**src/rtl/mips_pkg.sv**
```systemverilog
// Shared fetch-stage types and instruction field positions.
package mips_pkg;

    typedef enum logic [1:0] {
        IDLE = 2'd0,
        REQ  = 2'd1,
        WAIT = 2'd2,
        HOLD = 2'd3
    } fetch_state_t;

    localparam logic [31:0] NOP_INSTR  = 32'h0000_0000;
    localparam int unsigned OPCODE_MSB = 31;
    localparam int unsigned OPCODE_LSB = 26;
    localparam int unsigned FUNCT_MSB  = 5;
    localparam int unsigned FUNCT_LSB  = 0;

    // Sequential word address, wrapping modulo 2^32.
    function automatic logic [31:0] pc_inc(input logic [31:0] pc);
        return pc + 32'd4;
    endfunction

endpackage

```
**src/rtl/fetch_skid_buf.sv**
```systemverilog
// One-entry {instr,pc} holding buffer for a fetch response that arrives while decode is stalled.
// Latency: one cycle from load to valid. Backpressure: the owner drains it only when the slot frees.
// Flush has priority over load, and load has priority over drain.
module fetch_skid_buf
    import mips_pkg::*;
(
    input  logic        clk,
    input  logic        rst_n,
    input  logic        load,
    input  logic        drain,
    input  logic        flush,
    input  logic [31:0] load_instr,
    input  logic [31:0] load_pc,
    output logic        vld,
    output logic [31:0] instr,
    output logic [31:0] pc
);

    always_ff @(posedge clk or negedge rst_n) begin
        if (!rst_n) begin
            vld   <= 1'b0;
            instr <= NOP_INSTR;
            pc    <= 32'h0;
        end else if (flush) begin
            vld <= 1'b0;
        end else if (load) begin
            vld   <= 1'b1;
            instr <= load_instr;
            pc    <= load_pc;
        end else if (drain) begin
            vld <= 1'b0;
        end
    end

endmodule

```
**src/rtl/instr_fetch.sv**
```systemverilog
// Instruction fetch: PC, single-outstanding imem request, and the IF/ID slot.
// Latency: at least two cycles per instruction (REQ + WAIT). Backpressure: a stall parks one response in the skid.
// Redirect flushes the slot and skid. A response already in flight is killed so stale data never reaches decode.
module instr_fetch
    import mips_pkg::*;
#(
    parameter logic [31:0] PC_RESET = 32'h0000_0000
) (
    input  logic        clk,
    input  logic        rst_n,
    output logic        imem_req,
    output logic [31:0] imem_addr,
    input  logic        imem_ready,
    input  logic        imem_rvalid,
    input  logic [31:0] imem_rdata,
    input  logic        stall,
    input  logic        redirect,
    input  logic [31:0] redirect_pc,
    output logic        if_valid,
    output logic [31:0] if_instr,
    output logic [31:0] if_pc,
    output logic [31:0] if_pc_plus4,
    output logic [5:0]  opcode,
    output logic [5:0]  funct
);

    fetch_state_t state;
    logic [31:0]  pc;
    logic [31:0]  inflight_pc;
    logic         kill;

    logic         skid_vld;
    logic [31:0]  skid_instr;
    logic [31:0]  skid_pc;

    logic         redirect_act;
    logic [31:0]  redirect_word;
    logic         slot_free;
    logic         resp_live;
    logic         load_slot;
    logic         load_skid;
    logic         drain_skid;

    // Redirect is ignored in IDLE because there is no fetch to restart.
    assign redirect_act  = redirect && (state != IDLE);
    assign redirect_word = {redirect_pc[31:2], 2'b00};
    assign slot_free     = !if_valid || !stall;
    assign resp_live     = (state == WAIT) && imem_rvalid && !kill && !redirect_act;
    assign load_slot     = resp_live && slot_free;
    assign load_skid     = resp_live && !slot_free;
    assign drain_skid    = (state == HOLD) && skid_vld && !stall && !redirect_act;

    assign imem_req  = (state == REQ);
    assign imem_addr = pc;
    assign opcode    = if_instr[OPCODE_MSB:OPCODE_LSB];
    assign funct     = if_instr[FUNCT_MSB:FUNCT_LSB];

    fetch_skid_buf u_skid (
        .clk        (clk),
        .rst_n      (rst_n),
        .load       (load_skid),
        .drain      (drain_skid),
        .flush      (redirect_act),
        .load_instr (imem_rdata),
        .load_pc    (inflight_pc),
        .vld        (skid_vld),
        .instr      (skid_instr),
        .pc         (skid_pc)
    );

    always_ff @(posedge clk or negedge rst_n) begin
        if (!rst_n) begin
            state       <= IDLE;
            pc          <= {PC_RESET[31:2], 2'b00};
            inflight_pc <= 32'h0;
            kill        <= 1'b0;
        end else begin
            case (state)
                IDLE: state <= REQ;
                REQ: begin
                    if (redirect_act) begin
                        pc <= redirect_word;
                        if (imem_ready) begin
                            // The stale-address request is already accepted; its data must be dropped.
                            kill  <= 1'b1;
                            state <= WAIT;
                        end
                    end else if (imem_ready) begin
                        inflight_pc <= pc;
                        pc          <= pc_inc(pc);
                        state       <= WAIT;
                    end
                end
                WAIT: begin
                    if (redirect_act) begin
                        pc <= redirect_word;
                        if (imem_rvalid) begin
                            kill  <= 1'b0;
                            state <= REQ;
                        end else begin
                            kill <= 1'b1;
                        end
                    end else if (imem_rvalid) begin
                        if (kill) begin
                            kill  <= 1'b0;
                            state <= REQ;
                        end else if (slot_free) begin
                            state <= REQ;
                        end else begin
                            state <= HOLD;
                        end
                    end
                end
                HOLD: begin
                    if (redirect_act) begin
                        pc    <= redirect_word;
                        state <= REQ;
                    end else if (!stall) begin
                        state <= REQ;
                    end
                end
                default: state <= IDLE;
            endcase
        end
    end

    always_ff @(posedge clk or negedge rst_n) begin
        if (!rst_n) begin
            if_valid    <= 1'b0;
            if_instr    <= NOP_INSTR;
            if_pc       <= 32'h0;
            if_pc_plus4 <= 32'h0;
        end else if (redirect_act) begin
            if_valid <= 1'b0;
        end else if (load_slot) begin
            if_valid    <= 1'b1;
            if_instr    <= imem_rdata;
            if_pc       <= inflight_pc;
            if_pc_plus4 <= pc_inc(inflight_pc);
        end else if (drain_skid) begin
            if_valid    <= 1'b1;
            if_instr    <= skid_instr;
            if_pc       <= skid_pc;
            if_pc_plus4 <= pc_inc(skid_pc);
        end else if (!stall) begin
            if_valid <= 1'b0;
        end
    end

endmodule

```
**config.mk**
```make
export PLATFORM = asap7
export DESIGN_NAME = instr_fetch
export DESIGN_NICKNAME = d
export VERILOG_FILES = /design/src/rtl/mips_pkg.sv /design/src/rtl/fetch_skid_buf.sv /design/src/rtl/instr_fetch.sv
export SDC_FILE = /design/constraint.sdc
export NUM_CORES = 1
export LEC_CHECK = 0
export BUFFER_PORTS_ARGS = -buffer_cell BUFx2_ASAP7_75t_R
export CAP_MARGIN = 10
export CORE_MARGIN = 1.2
export CORE_UTILIZATION = 59
export CORNER = BC
export CTS_CLUSTER_DIAMETER = 50
export DETAILED_ROUTE_END_ITERATION = 10
export PLACE_DENSITY_LB_ADDON = 0.1
export SLEW_MARGIN = 10
export SYNTH_ARGS = -nofsm -noshare
export SYNTH_HDL_FRONTEND = slang
export SYNTH_SLANG_ARGS = --single-unit
export TNS_END_PERCENT = 1
```
**constraint.sdc**
```tcl
# times in ps, capacitances in fF
create_clock -name clk -period 687 [get_ports clk]
set_input_delay 68.7 -clock clk [delete_from_list [all_inputs] [get_ports clk]]
set_output_delay 68.7 -clock clk [all_outputs]
set_load 1 [all_outputs]
```
# Word-level counts from Yosys, hierarchy flattened
# Cells that the tools add are included.
# classes
eq_ne	11
n_addsub	3
reduce_logical	28
mux	32
n_bitwise	1
# ops
op	count
32-bit 2-to-1 mux	9
32-bit by 3-bit adder with 32-bit output (second input constant)	3
32-bit case mux with 2 select lines	1
2-bit 2-to-1 mux	8
1-bit 2-to-1 mux	12
1-bit logical AND	9
3-bit AND reduction	3
2-bit case mux with 4 select lines	1
2-bit nonzero test	4
2-bit by 1-bit inequality test with 1-bit output (second input constant)	3
3-bit inequality test (second input constant)	2
1-bit zero test	5
2-bit equality test (second input constant)	2
4-bit by 1-bit inequality test with 1-bit output (second input constant)	1
2-bit AND reduction	2
4-bit AND reduction	1
3-bit by 1-bit inequality test with 1-bit output (second input constant)	1
3-bit nonzero test	1
2-bit by 1-bit equality test with 1-bit output (second input constant)	1
2-bit zero test	1
2-bit inequality test (second input constant)	1
1-bit case mux with 2 select lines	1
2-bit OR reduction	1
1-bit logical OR	1
1-bit inverter	1
# totals
output_inout_bits	142
word_cells	86
input_bits	70
regBits	229

# Depth between registers and ports, before layout
# Gate-level depths: netlist of the first run.
# logic_depth
depth_word	7
depth_mapped	11
mapped_depth_nobuf	7

# Cells and area by module
# Synthesis of the first run repeated with hierarchy kept, for this count alone.
# hier_totals
cells_unflattened	1374
area_unflattened_um2	183.985
# by_module_without_submodules
mod	cells_each	instances	seq_area_each_um2	area_each_um2
instr_fetch	1091	1	59.895	140.595
fetch_skid_buf	283	1	24.640	43.390

# Worst setup path after synthesis of the first run
# OpenSTA, ideal clock, no wires.
# synth_path
kind	input to register
startpoint	input redirect
endpoint	register if_instr[0]
path_buffers	5
setup_slack_ps	379.8
arrival_ps	292.0
cell_stages	11
setup_ps	15.2
required_time_ps	671.8
cell_sequence	BUFx2 > INVx1 > AND4x1 > BUFx2 > AND2x2 > BUFx2 > BUFx2 > BUFx2 > NAND2x1 > OA211x2 > AOI21x1
# synth_via
elab_chain_cells	6
elab_cells_between_ends	9
cone_classes	mux: 1; bitwise: 1; reduce/logical: 7
# synth_lines
item	line	rtl
start: declaration	instr_fetch.sv:17	input logic redirect,
1-bit logical AND *	instr_fetch.sv:45	assign redirect_act = redirect && (state != IDLE);
1-bit zero test	instr_fetch.sv:48, instr_fetch.sv:51	
1-bit logical AND	instr_fetch.sv:48	assign resp_live = (state == WAIT) && imem_rvalid && !kill && !redirect_act;
1-bit logical AND	instr_fetch.sv:49	assign load_slot = resp_live && slot_free;
2-bit nonzero test (no source line)	-	
2-bit AND reduction (no source line)	-	
end signal: assignment	instr_fetch.sv:137	if_instr <= imem_rdata;
end signal: assignment	instr_fetch.sv:142	if_instr <= skid_instr;
end: declaration	instr_fetch.sv:20	output logic [31:0] if_instr,
# Mark *: on every way between the ends. The rest lies on a longest branch, timed or not.
# A chain may end at the register's enable or synchronous reset.

# Worst setup path in the final report of the first run
# layout_path
startpoint	register state[1]
endpoint	register if_pc_plus4[31]
# layout_via
elab_chain_cells	7
elab_cells_between_ends	16
cone_classes	eq/ne: 2; mux: 1; bitwise: 1; reduce/logical: 12
# layout_lines
item	line	rtl
start: declaration	instr_fetch.sv:27	fetch_state_t state;
start signal: assignment	instr_fetch.sv:73	state <= IDLE;
start signal: assignment	instr_fetch.sv:79	IDLE: state <= REQ;
start signal: assignment	instr_fetch.sv:86	state <= WAIT;
2-bit equality test / 2-bit nonzero test (equally long branches)	instr_fetch.sv:48, instr_fetch.sv:45	
1-bit logical AND, on equally long branches	instr_fetch.sv:48, instr_fetch.sv:45	
1-bit logical AND / 1-bit zero test (equally long branches)	instr_fetch.sv:48, instr_fetch.sv:51	
1-bit logical AND	instr_fetch.sv:48	
1-bit logical AND	instr_fetch.sv:49	
2-bit nonzero test (no source line)	-	
2-bit AND reduction (no source line)	-	
end signal: assignment	instr_fetch.sv:139	if_pc_plus4 <= pc_inc(inflight_pc);
end signal: assignment	instr_fetch.sv:144	if_pc_plus4 <= pc_inc(skid_pc);
end: declaration	instr_fetch.sv:22	output logic [31:0] if_pc_plus4,
# Several ways; a longest one is shown, not always the timed one.

==> results.sh, run 1 <==
export IMPL_status="complete, no violations"
export IMPL_timing_setup_tns_ps=0
export IMPL_drt_pass1_iterations=4
export IMPL_syn_avg_cell_area_um2=0.1410
export IMPL_fin_hold_ws_ps=10.61
export IMPL_synth_xor_area_share_pct=1.468
export IMPL_cp_max_fo=66
export IMPL_clock_sinks=219
export IMPL_clockRootBuffer="BUFx4"
export IMPL_seqCellArea_um2=83.02
export IMPL_worst_path_dominant_cell_family="buffers and inverters"
export IMPL_wirelength_mm=3.650
export IMPL_synthAdderAreaFrac_pct=0
export IMPL_hp_start="imem_rdata[9]"
export IMPL_cts_buffer_depth=3
export IMPL_num_antenna_cells=0
export IMPL_core_area_um2=292.1
export IMPL_final_hold_violation_count=0
export IMPL_startpoint="state[1]$_DFFE_PN0P_"
export IMPL_max_freq_mhz=2294
export IMPL_pin_count=212
export IMPL_fin_cells=1742
export IMPL_fp_dieW_um=19.61
export IMPL_path_buf_inv=3
export IMPL_slowest_delay_ps=70
export IMPL_rows=63
export IMPL_hold_path_depth=2
export IMPL_cts_hold_buf=0
export IMPL_grt_setup_unrepaired="false"
export IMPL_r2r_end="if_pc_plus4[31]$_DFFE_PN0P_"
export IMPL_insertion_delay_ps=74
export IMPL_dieArea_um2=384.7
export IMPL_synth_top_cell_area_share_pct=47.48
export IMPL_grt_max_degree=93
export IMPL_ys_ff_latch=219
export IMPL_numPortBuffers=203
export IMPL_setup_viol=0
export IMPL_whs_endpoint="u_skid.instr[9]$_DFFE_PN0P_"
export IMPL_dpl_cell_count=1696
export IMPL_required_ps=742
export IMPL_crit_chain="INVx1 > AND4x1 > BUFx3 > NAND2x2 > BUFx3 > OAI21x1 > AND4x1 > AND4x1 > AO211x2"
export IMPL_path_class="reg2reg"
export IMPL_yosys_top_cells_area="DFFASRHQNx1 (47%), AO21x1 (6.3%), AOI21x1 (5.8%)"
export IMPL_ys_types=35
export IMPL_multi_input_area_um2=78.02
export IMPL_cts_resized=0
export IMPL_p_leak_nw=115.6
export IMPL_drc=0
export IMPL_fillers=1670
export IMPL_utilization_pct=69.64
export IMPL_yosysTopAreaCell="DFFASRHQNx1"
export IMPL_initial_core_util_pct=59.86
export IMPL_yosys_area_share_simple_pct=18.73
export IMPL_hp_class="in2reg"
export IMPL_vdd_drop_max_mv=3.917
export IMPL_crit_top_cell="AND4x1"
export IMPL_cap_violations=0
export IMPL_fin_crit_sh_pct=63.44
export IMPL_area_growth_pct=16.34
export IMPL_period_minus_slack_ps=435.9
export IMPL_grt_use_total_pct=11.28
export IMPL_die_h_um=19.61
export IMPL_drive_gt1_share_pct=28.16
export IMPL_cts_made_buffers=26
export IMPL_grt_pass1_vias=11550
export IMPL_end_kind="register"
export IMPL_syn_area_um2=174.8
export IMPL_layout_nets=1668
export IMPL_skew_ps=4.977
export IMPL_arrival_ps=491
export IMPL_drt_initial_drc_count=446
export IMPL_grt_pass1_wl_mm=5.843
export IMPL_finalPower_mw=1.851
export IMPL_reg2reg_depth=9
export IMPL_syn_inst=1240
export IMPL_regToRegSetupSlack_ps=251
export IMPL_vias_per_cell=7.333
export IMPL_reg2reg_from="state[1]$_DFFE_PN0P_"
export IMPL_postCtsSetupBuffers=0
export IMPL_post_drt_wl_per_cell_um=2.095
export IMPL_slew_violations=0
export IMPL_cts_tree="built"
export IMPL_synth_comb_area_leader="compound AO/OA/AOI/OAI gates"
export IMPL_htree_levels=1
export IMPL_start_kind="register"
export IMPL_ys_seq_area_share_pct=47.48
export IMPL_via_count=12770
export IMPL_routabilityCongestion=0.5452
export IMPL_clkTransAtPathRegs_ps=13
export IMPL_ant_nets=0
export IMPL_worst_slew_pin_slew_ps=243.4
export IMPL_synth_compound_area_share_pct=24.32
export IMPL_relSlewSlack_pct=23.94
export IMPL_grt_overflow_total=0
export IMPL_synth_warnings=1
export IMPL_p_per_area_nw_per_um2=9100
export IMPL_hpwl_mm=2.554
export IMPL_cp_slowest_cell="DFFASRHQNx1"
-- where the power goes --
part           switching (mW)  internal [mW]
Sequential              0.126          0.649
Clock                   0.170          0.246
Combinational           0.318          0.343
-- cells in the mapped netlist (all sizes together) --
master and instances:
DFFASRHQN 219, INV 141, AO21 126, BUF 106, NAND2 101, AOI21 87, AND3 67, OA21 63
AND2 49, OR3 47, NOR2 41, OA211 40, OAI21 27, OR2 20, OR4 19, AO22 11
AO32 10, OR5 9, AND4 8, XNOR2 8, XOR2 8, AOI22 7, OAI22 7, AO221 5
AOI211 4, AOI221 3, NAND3 2, AO211 1, NOR3 1, OA222 1, TIEHI 1, TIELO 1
-- cells in the final DEF, fill, tap and decap left out, types with 4 or more instances in the layout --
master	instances
AND2x2	49
AND3x1	65
AND4x1	8
AO21x1	126
AO221x1	5
AO22x1	11
AO32x1	10
AOI211x1	4
AOI21x1	87
AOI22x1	7
BUFx2	212
BUFx3	9
BUFx4	4
BUFx8	30
DFFASRHQNx1	219
INVx1	141
NAND2x1	98
NOR2x1	41
OA211x2	40
OA21x2	63
OAI21x1	27
OAI22x1	7
OR2x2	20
OR3x1	46
OR4x1	19
OR5x1	9
TIEHIx1	219
TIELOx1	6
XNOR2x2	8
XOR2x2	8
-- routing by layer --
layer / global-route usage (%) / up-vias / wire length [um]
M1: - / 4677 / -
M2: 29.20 / 6964 / 1343
M3: 20.96 / 1008 / 1669
M4: 3.156 / 125 / 516
M5: 2.534 / 0 / 120
M6: 0 / 0 / 0
M7: 0 / - / 0
-- how the worst max path moves through the flow --
stage                                        to  depth (start not counted)
detailed placement  if_pc_plus4[31]$_DFFE_PN0P_                          7
floorplan               if_instr[0]$_DFFE_PN0P_                         11
CTS                 if_pc_plus4[31]$_DFFE_PN0P_                          9
global placement    if_pc_plus4[31]$_DFFE_PN0P_                          7
finish              if_pc_plus4[31]$_DFFE_PN0P_                          9
global route        if_pc_plus4[31]$_DFFE_PN0P_                          9
-- state kept, by name (all words and copies together) (netlist names) --
| name | flops |
|---|---|
| if_instr | 32 |
| u_skid.instr | 32 |
| if_pc | 30 |
| if_pc_plus4 | 30 |
| imem_addr | 30 |
| inflight_pc | 30 |
| u_skid.pc | 30 |
| state | 2 |
| if_valid | 1 |
| kill | 1 |
| u_skid.vld | 1 |
-- logic make-up after synthesis --
logic type             Yosys count
flip-flops                     219
AO/OA/AOI/OAI                  392
XOR/XNOR                        16
AND/OR/NAND/NOR                364
other                            2
buffers and inverters          247
-- through the flow --
stage | cell area (um^2) | worst slack (ps)
CTS | 203.4 | 266.4
global route | 203.4 | 245.8
global placement | 196.3 | 273.0
detailed placement | 196.6 | 268.6
finish | 203.4 | 251.1
floorplan | 184.6 | 379.8
-- final cells by class --
cell class                      count  area share [%]
Inverter                          141           3.032
Tie cell                          225           4.838
Tap cell                          126           1.806
Sequential cell                   219           40.81
Clock inverter                      1         0.05017
Multi-Input combinational cell    772           38.35
Timing Repair Buffer              213           7.791
Clock buffer                       45           3.319
No activity file was read; power rests on OpenSTA's default activity.
==> run 2: changes to the inputs <==
Settings changed: ABC_AREA from default to 1.
Clock period 687 ps to 420 ps, I/O delays scaled along.
==> results.sh, run 2 <==
export IMPL_status="complete, no violations"
export IMPL_timing_setup_tns_ps=0
export IMPL_multi_input_area_um2=92.96
export IMPL_drt_pass1_iterations=4
export IMPL_pin_count=212
export IMPL_p_per_area_nw_per_um2=13330
export IMPL_vdd_drop_max_mv=3.907
export IMPL_grt_pass1_wl_mm=6.356
export IMPL_routabilityCongestion=0.5684
export IMPL_grt_max_degree=91
export IMPL_syn_area_um2=193.0
export IMPL_final_hold_violation_count=0
export IMPL_syn_inst=1403
export IMPL_seqCellArea_um2=83.02
export IMPL_yosys_top_cells_count="DFFASRHQNx1 (219), NAND2x1 (190), INVx1 (181), AO21x1 (162), NOR2x1 (125)"
export IMPL_clockPowerShare_pct=22.4
export IMPL_area_growth_pct=19.66
export IMPL_p_seq_share_pct=39.0
export IMPL_fin_cells=2047
export IMPL_final_area_um2=230.9
export IMPL_num_antenna_cells=0
export IMPL_yosys_top_cells_area="DFFASRHQNx1 (43%), NAND2x1 (8.6%), AO21x1 (7.3%)"
export IMPL_vias_per_cell=6.840
export IMPL_route_m4_wl_um=465
export IMPL_syn_avg_cell_area_um2=0.1375
export IMPL_grt_use_total_pct=11.39
export IMPL_wirelength_mm=3.916
export IMPL_drive_gt1_share_pct=29.45
export IMPL_setup_slack_ps=81.93
export IMPL_insertion_delay_ps=74
export IMPL_dpl_cell_count=1884
export IMPL_cts_made_buffers=26
export IMPL_cts_hold_buf=111
export IMPL_ant_nets=0
export IMPL_setup_viol=0
export IMPL_startpoint="state[0]$_DFFE_PN0P_"
export IMPL_cp_num_cells=14
export IMPL_fin_crit_sh_pct=80.49
export IMPL_synthFlopType="DFFASRHQNx1"
export IMPL_yosysTopAreaCell="DFFASRHQNx1"
export IMPL_p_int_mw=1.945
export IMPL_cp_slowest_cell="DFFASRHQNx1"
export IMPL_synth_top_cell_area_share_pct=43.02
export IMPL_ys_seq_area_share_pct=43.02
export IMPL_cts_resized=0
export IMPL_clockRootBuffer="BUFx4"
export IMPL_p_leak_nw=118.8
export IMPL_htree_levels=1
export IMPL_power_frac_comb_pct=38.6
export IMPL_sw_frac_of_total_pct=36.81
export IMPL_cp_max_fo=29
export IMPL_clkTransAtPathRegs_ps=12
export IMPL_hp_class="in2async"
export IMPL_yosysMostFrequentCell="DFFASRHQNx1"
export IMPL_utilization_pct=71.84
export IMPL_grt_setup_unrepaired="false"
export IMPL_slew_violations=0
export IMPL_worst_slew_pin_slew_ps=284.9
export IMPL_drt_initial_drc_count=328
export IMPL_slowest_delay_ps=61
export IMPL_grt_overflow_total=0
export IMPL_relSlewSlack_pct=10.96
export IMPL_fin_hold_ws_ps=3.649
export IMPL_placed_area_um2=215.5
export IMPL_ys_types=38
export IMPL_clock_sinks=219
export IMPL_grt_pass1_vias=12840
export IMPL_ys_ff_latch=219
export IMPL_fp_dieW_um=20.48
export IMPL_period_minus_slack_ps=338.1
export IMPL_reg2reg_depth=14
export IMPL_layout_commonest_cell="BUFx2"
export IMPL_start_kind="register"
export IMPL_cts_tree="built"
export IMPL_worst_path_dominant_cell_family="simple AND/OR/NAND/NOR gates"
export IMPL_crit_chain="INVx2 > NOR2x2 > NAND2x2 > BUFx3 > OAI21x1 > NAND2x2 > NOR2x1 > NAND2x1 > NOR2x1 > NAND2x2 > INVx2 > NAND2x1 > NAND2x1 > OAI21x1"
export IMPL_end_kind="register"
export IMPL_rows=66
export IMPL_initial_core_util_pct=60.04
export IMPL_largest_registers="if_instr x32, u_skid.instr x32"
export IMPL_required_ps=474
export IMPL_skew_ps=5.663
export IMPL_finalPower_mw=3.078
export IMPL_numPortBuffers=203
export IMPL_synth_warnings=1
export IMPL_detail_route_wirelength_m2_mm=1.457
export IMPL_wl_m3_mm=1.878
export IMPL_layout_common_cells="BUFx2 (328), DFFASRHQNx1 (219), TIEHIx1 (219)"
export IMPL_via_count=14000
export IMPL_hpwl_mm=2.802
export IMPL_dieArea_um2=419.6
export IMPL_async_flop_share_pct=100.0
export IMPL_path_class="reg2reg"
export IMPL_fillers=1767
export IMPL_post_drt_wl_per_cell_um=1.913
export IMPL_cap_violations=0
export IMPL_layout_nets=1966
export IMPL_postCtsSetupBuffers=0
export IMPL_drc=0
export IMPL_die_h_um=20.48
export IMPL_arrival_ps=392
export IMPL_core_area_um2=321.4
export IMPL_path_buf_inv=3
export IMPL_p_switching_mw=1.133
export IMPL_max_freq_mhz=2958
export IMPL_reg2reg_from="state[0]$_DFFE_PN0P_"
export IMPL_cts_buffer_depth=3
export IMPL_dp_slack_ps=84.34
run 2: changes by cell type after synthesis, sizes merged, moves of 36 or more:
cell / previous run / this run
NAND3: 2 / 47
NOR2: 41 / 140
AOI21: 87 / 11
NAND2: 101 / 217
OAI21: 27 / 110
AND2: 49 / 13
INV: 141 / 188
AO21: 126 / 162
OR3: 47 / 1
run 2: final timing paths:
| check | end | slack (ps) |
|---|---|---|
| max in group asynchronous | if_pc_plus4[25]$_DFFE_PN0P_ | 271 |
| min in group clk | if_valid$_DFFE_PN0P_ | 4 |
| min reg2reg | imem_addr[4]$_DFFE_PN0P_ | 40 |
| max | if_pc_plus4[23]$_DFFE_PN0P_ | 82 |
| max reg2reg | if_pc_plus4[23]$_DFFE_PN0P_ | 82 |
| min | if_pc_plus4[9]$_DFFE_PN0P_ | 4 |
run 2: layer usage:
layer	vias to the layer above	GRT usage (%)	part of all wire [%]
M3	895	22.65	48
M4	140	2.852	12
M1	5258	-	-
M7	-	0	0
M6	0	0	0
M5	0	2.142	2.9
M2	7709	28.22	37
run 2: worst register-to-register path, stage by stage (launching register included):
cell and delay [ps]:
DFFASRHQNx1 61, INVx2 21, NOR2x2 13, NAND2x2 61
BUFx3 41, OAI21x1 12, NAND2x2 17, NOR2x1 16
NAND2x1 12, NOR2x1 13, NAND2x2 17, INVx2 8
NAND2x1 9, NAND2x1 9, OAI21x1 9
run 2: power by group through the flow:
stage	combinational (mW)	clock [mW]	sequential [mW]
final	1.19	0.689	1.20
after global routing	1.25	0.722	1.21
after CTS	1.19	0.694	1.20
after detailed placement	1.16	0	1.21
after global placement	1.16	0	1.21
after floorplan	0.887	0	1.18
run 2: cell type report:
| class | instances | area share, % |
|---|---|---|
| Tie cell | 225 | 4.262 |
| Tap cell | 132 | 1.667 |
| Clock inverter | 1 | 0.03789 |
| Timing Repair Buffer | 343 | 11.22 |
| Multi-Input combinational cell | 893 | 40.26 |
| Sequential cell | 219 | 35.95 |
| Inverter | 188 | 3.624 |
| Clock buffer | 46 | 2.974 |
run 2: kinds of logic after synthesis:
kind of cell,after synthesis,share of synthesized area (%)
simple gates,491,26.07
xor+xnor,15,1.300
flops,219,43.02
compound gates,387,20.73
buf+inv,289,8.825
other cells,2,0.04533
==> run 3: changes to the inputs <==
Clock period 420 ps to 347 ps, I/O delays scaled along.
==> results.sh, run 3 (same netlist as run 2, synthesis figures left out) <==
export IMPL_ant_nets=0
export IMPL_grt_pass1_vias=13150
export IMPL_cts_made_buffers=26
export IMPL_insertion_delay_ps=74
export IMPL_cts_hold_buf=173
export IMPL_grt_overflow_total=0
export IMPL_power_frac_comb_pct=40.1
export IMPL_cts_tree="built"
export IMPL_crit_top_cell="NAND2x1"
export IMPL_routabilityCongestion=0.5511
export IMPL_p_per_area_nw_per_um2=15710
export IMPL_p_seq_share_pct=39.0
export IMPL_dieArea_um2=419.6
export IMPL_setup_viol=0
export IMPL_timing_setup_tns_ps=0
export IMPL_final_hold_violation_count=0
export IMPL_fp_dieW_um=20.48
export IMPL_skew_ps=7.146
export IMPL_start_kind="register"
export IMPL_post_drt_wl_per_cell_um=1.907
export IMPL_layout_nets=2040
export IMPL_clock_sinks=219
export IMPL_path_class="reg2reg"
export IMPL_max_freq_mhz=3150
export IMPL_cp_slowest_cell="DFFASRHQNx1"
export IMPL_pin_count=212
export IMPL_p_int_mw=2.335
export IMPL_clkTransAtPathRegs_ps=11
export IMPL_vdd_drop_max_mv=6.974
export IMPL_utilization_pct=73.50
export IMPL_htree_levels=1
export IMPL_layout_common_cells="BUFx2 (390), DFFASRHQNx1 (219), TIEHIx1 (219)"
export IMPL_slowest_delay_ps=61
export IMPL_cap_violations=0
export IMPL_num_antenna_cells=0
export IMPL_drc=0
export IMPL_largest_registers="if_instr x32, u_skid.instr x32"
export IMPL_postCtsSetupBuffers=0
export IMPL_multi_input_area_um2=92.96
export IMPL_layout_commonest_cell="BUFx2"
export IMPL_fin_crit_sh_pct=91.48
export IMPL_vias_per_cell=6.764
export IMPL_hp_class="in2reg"
export IMPL_p_switching_mw=1.377
export IMPL_crit_chain="INVx2 > NOR2x2 > NAND2x2 > BUFx3 > OAI21x1 > NAND2x1 > NOR2x1 > AND2x2 > NAND2x1 > NOR2x2 > NAND2x2 > NAND2x1 > OAI21x1"
export IMPL_cts_resized=0
export IMPL_die_h_um=20.48
export IMPL_fillers=1706
export IMPL_status="complete, no violations"
export IMPL_initial_core_util_pct=60.04
export IMPL_p_leak_nw=125.0
export IMPL_worst_slew_pin_slew_ps=132.3
export IMPL_seqCellArea_um2=83.02
export IMPL_core_area_um2=321.4
export IMPL_drt_initial_drc_count=371
export IMPL_cts_buffer_depth=3
export IMPL_wirelength_mm=4.038
export IMPL_arrival_ps=371
export IMPL_end_kind="register"
export IMPL_grt_setup_unrepaired="false"
export IMPL_slew_violations=0
export IMPL_sw_frac_of_total_pct=37.10
export IMPL_hpwl_mm=2.869
export IMPL_relSlewSlack_pct=58.66
export IMPL_cp_max_fo=12
export IMPL_period_minus_slack_ps=317.4
export IMPL_rows=66
export IMPL_drive_gt1_share_pct=31.94
export IMPL_grt_max_degree=69
export IMPL_numPortBuffers=203
export IMPL_area_growth_pct=22.43
export IMPL_grt_use_total_pct=11.62
export IMPL_grt_pass1_wl_mm=6.480
export IMPL_via_count=14320
export IMPL_clockRootBuffer="BUFx4"
export IMPL_clockPowerShare_pct=20.8
export IMPL_required_ps=401
export IMPL_drt_pass1_iterations=4
-- run 3: cell types whose count changed in the layout (fill, tap and decap cells not counted), sizes merged --
cell,change
BUF,+71
INV,-1
-- run 3: metrics by stage --
| step | setup slack, ps | cells | cell area (um^2) | hold slack [ps] | power, mW |
|---|---|---|---|---|---|
| after floorplan | 82.87 | 1626 | 202.7 | 17.80 | 2.503 |
| after global placement | 41.99 | 1897 | 217.1 | 39.18 | 2.879 |
| after detailed placement | 36.94 | 1897 | 217.1 | 39.68 | 2.895 |
| after CTS | 32.28 | 2113 | 235.9 | 0.5783 | 3.718 |
| after global routing | 20.23 | 2117 | 236.2 | 0.4054 | 3.846 |
| final | 29.57 | 2117 | 236.2 | 4.303 | 3.712 |
-- run 3: path summary, 6_finish.rpt --
| path | slack [ps] | from | endpoint | depth (start not counted) |
|---|---|---|---|---|
| min in group asynchronous | 6 | rst_n | if_pc_plus4[30]$_DFFE_PN0P_ | 3 |
| worst min register to register | 40 | imem_addr[4]$_DFFE_PN0P_ | imem_addr[4]$_DFFE_PN0P_ | 1 |
| max in group asynchronous | 251 | rst_n | u_skid.instr[27]$_DFFE_PN0P_ | 4 |
| worst max-delay path | 30 | state[0]$_DFFE_PN0P_ | if_pc_plus4[24]$_DFFE_PN0P_ | 13 |
| worst min-delay path | 4 | imem_ready | state[0]$_DFFE_PN0P_ | 4 |
| worst max register to register | 30 | state[0]$_DFFE_PN0P_ | if_pc_plus4[24]$_DFFE_PN0P_ | 13 |
-- run 3: routing by layer --
metal	track usage (%)	wire (um)	up-vias
M7	0	0	-
M6	0	0	0
M5	2.347	137	0
M4	2.787	491	145
M3	23.09	1947	988
M2	28.80	1462	7792
M1	-	-	5395
-- run 3: final cells by class --
cell class	count	area share [%]
clock buffers	43	2.641
inverters	188	3.543
multi-input cells	893	39.35
flip-flops and latches	219	35.14
well taps	132	1.629
tie cells	225	4.166
repair buffers	417	13.53
-- run 3: power by group through the flow --
stage                     clock network (mW)  logic, mW  registers, mW
after floorplan                            0       1.07           1.43
after global placement                     0       1.42           1.46
after detailed placement                   0       1.43           1.47
after CTS                              0.780       1.49           1.45
after global routing                   0.811       1.57           1.46
final                                  0.774       1.49           1.45
-- run 3: critical path, delay by kind of cell (launching register included) --
family / cells / cell delay, ps
simple gates: 9 / 160
flops: 1 / 61
buf+inv: 2 / 50
compound gates: 2 / 19
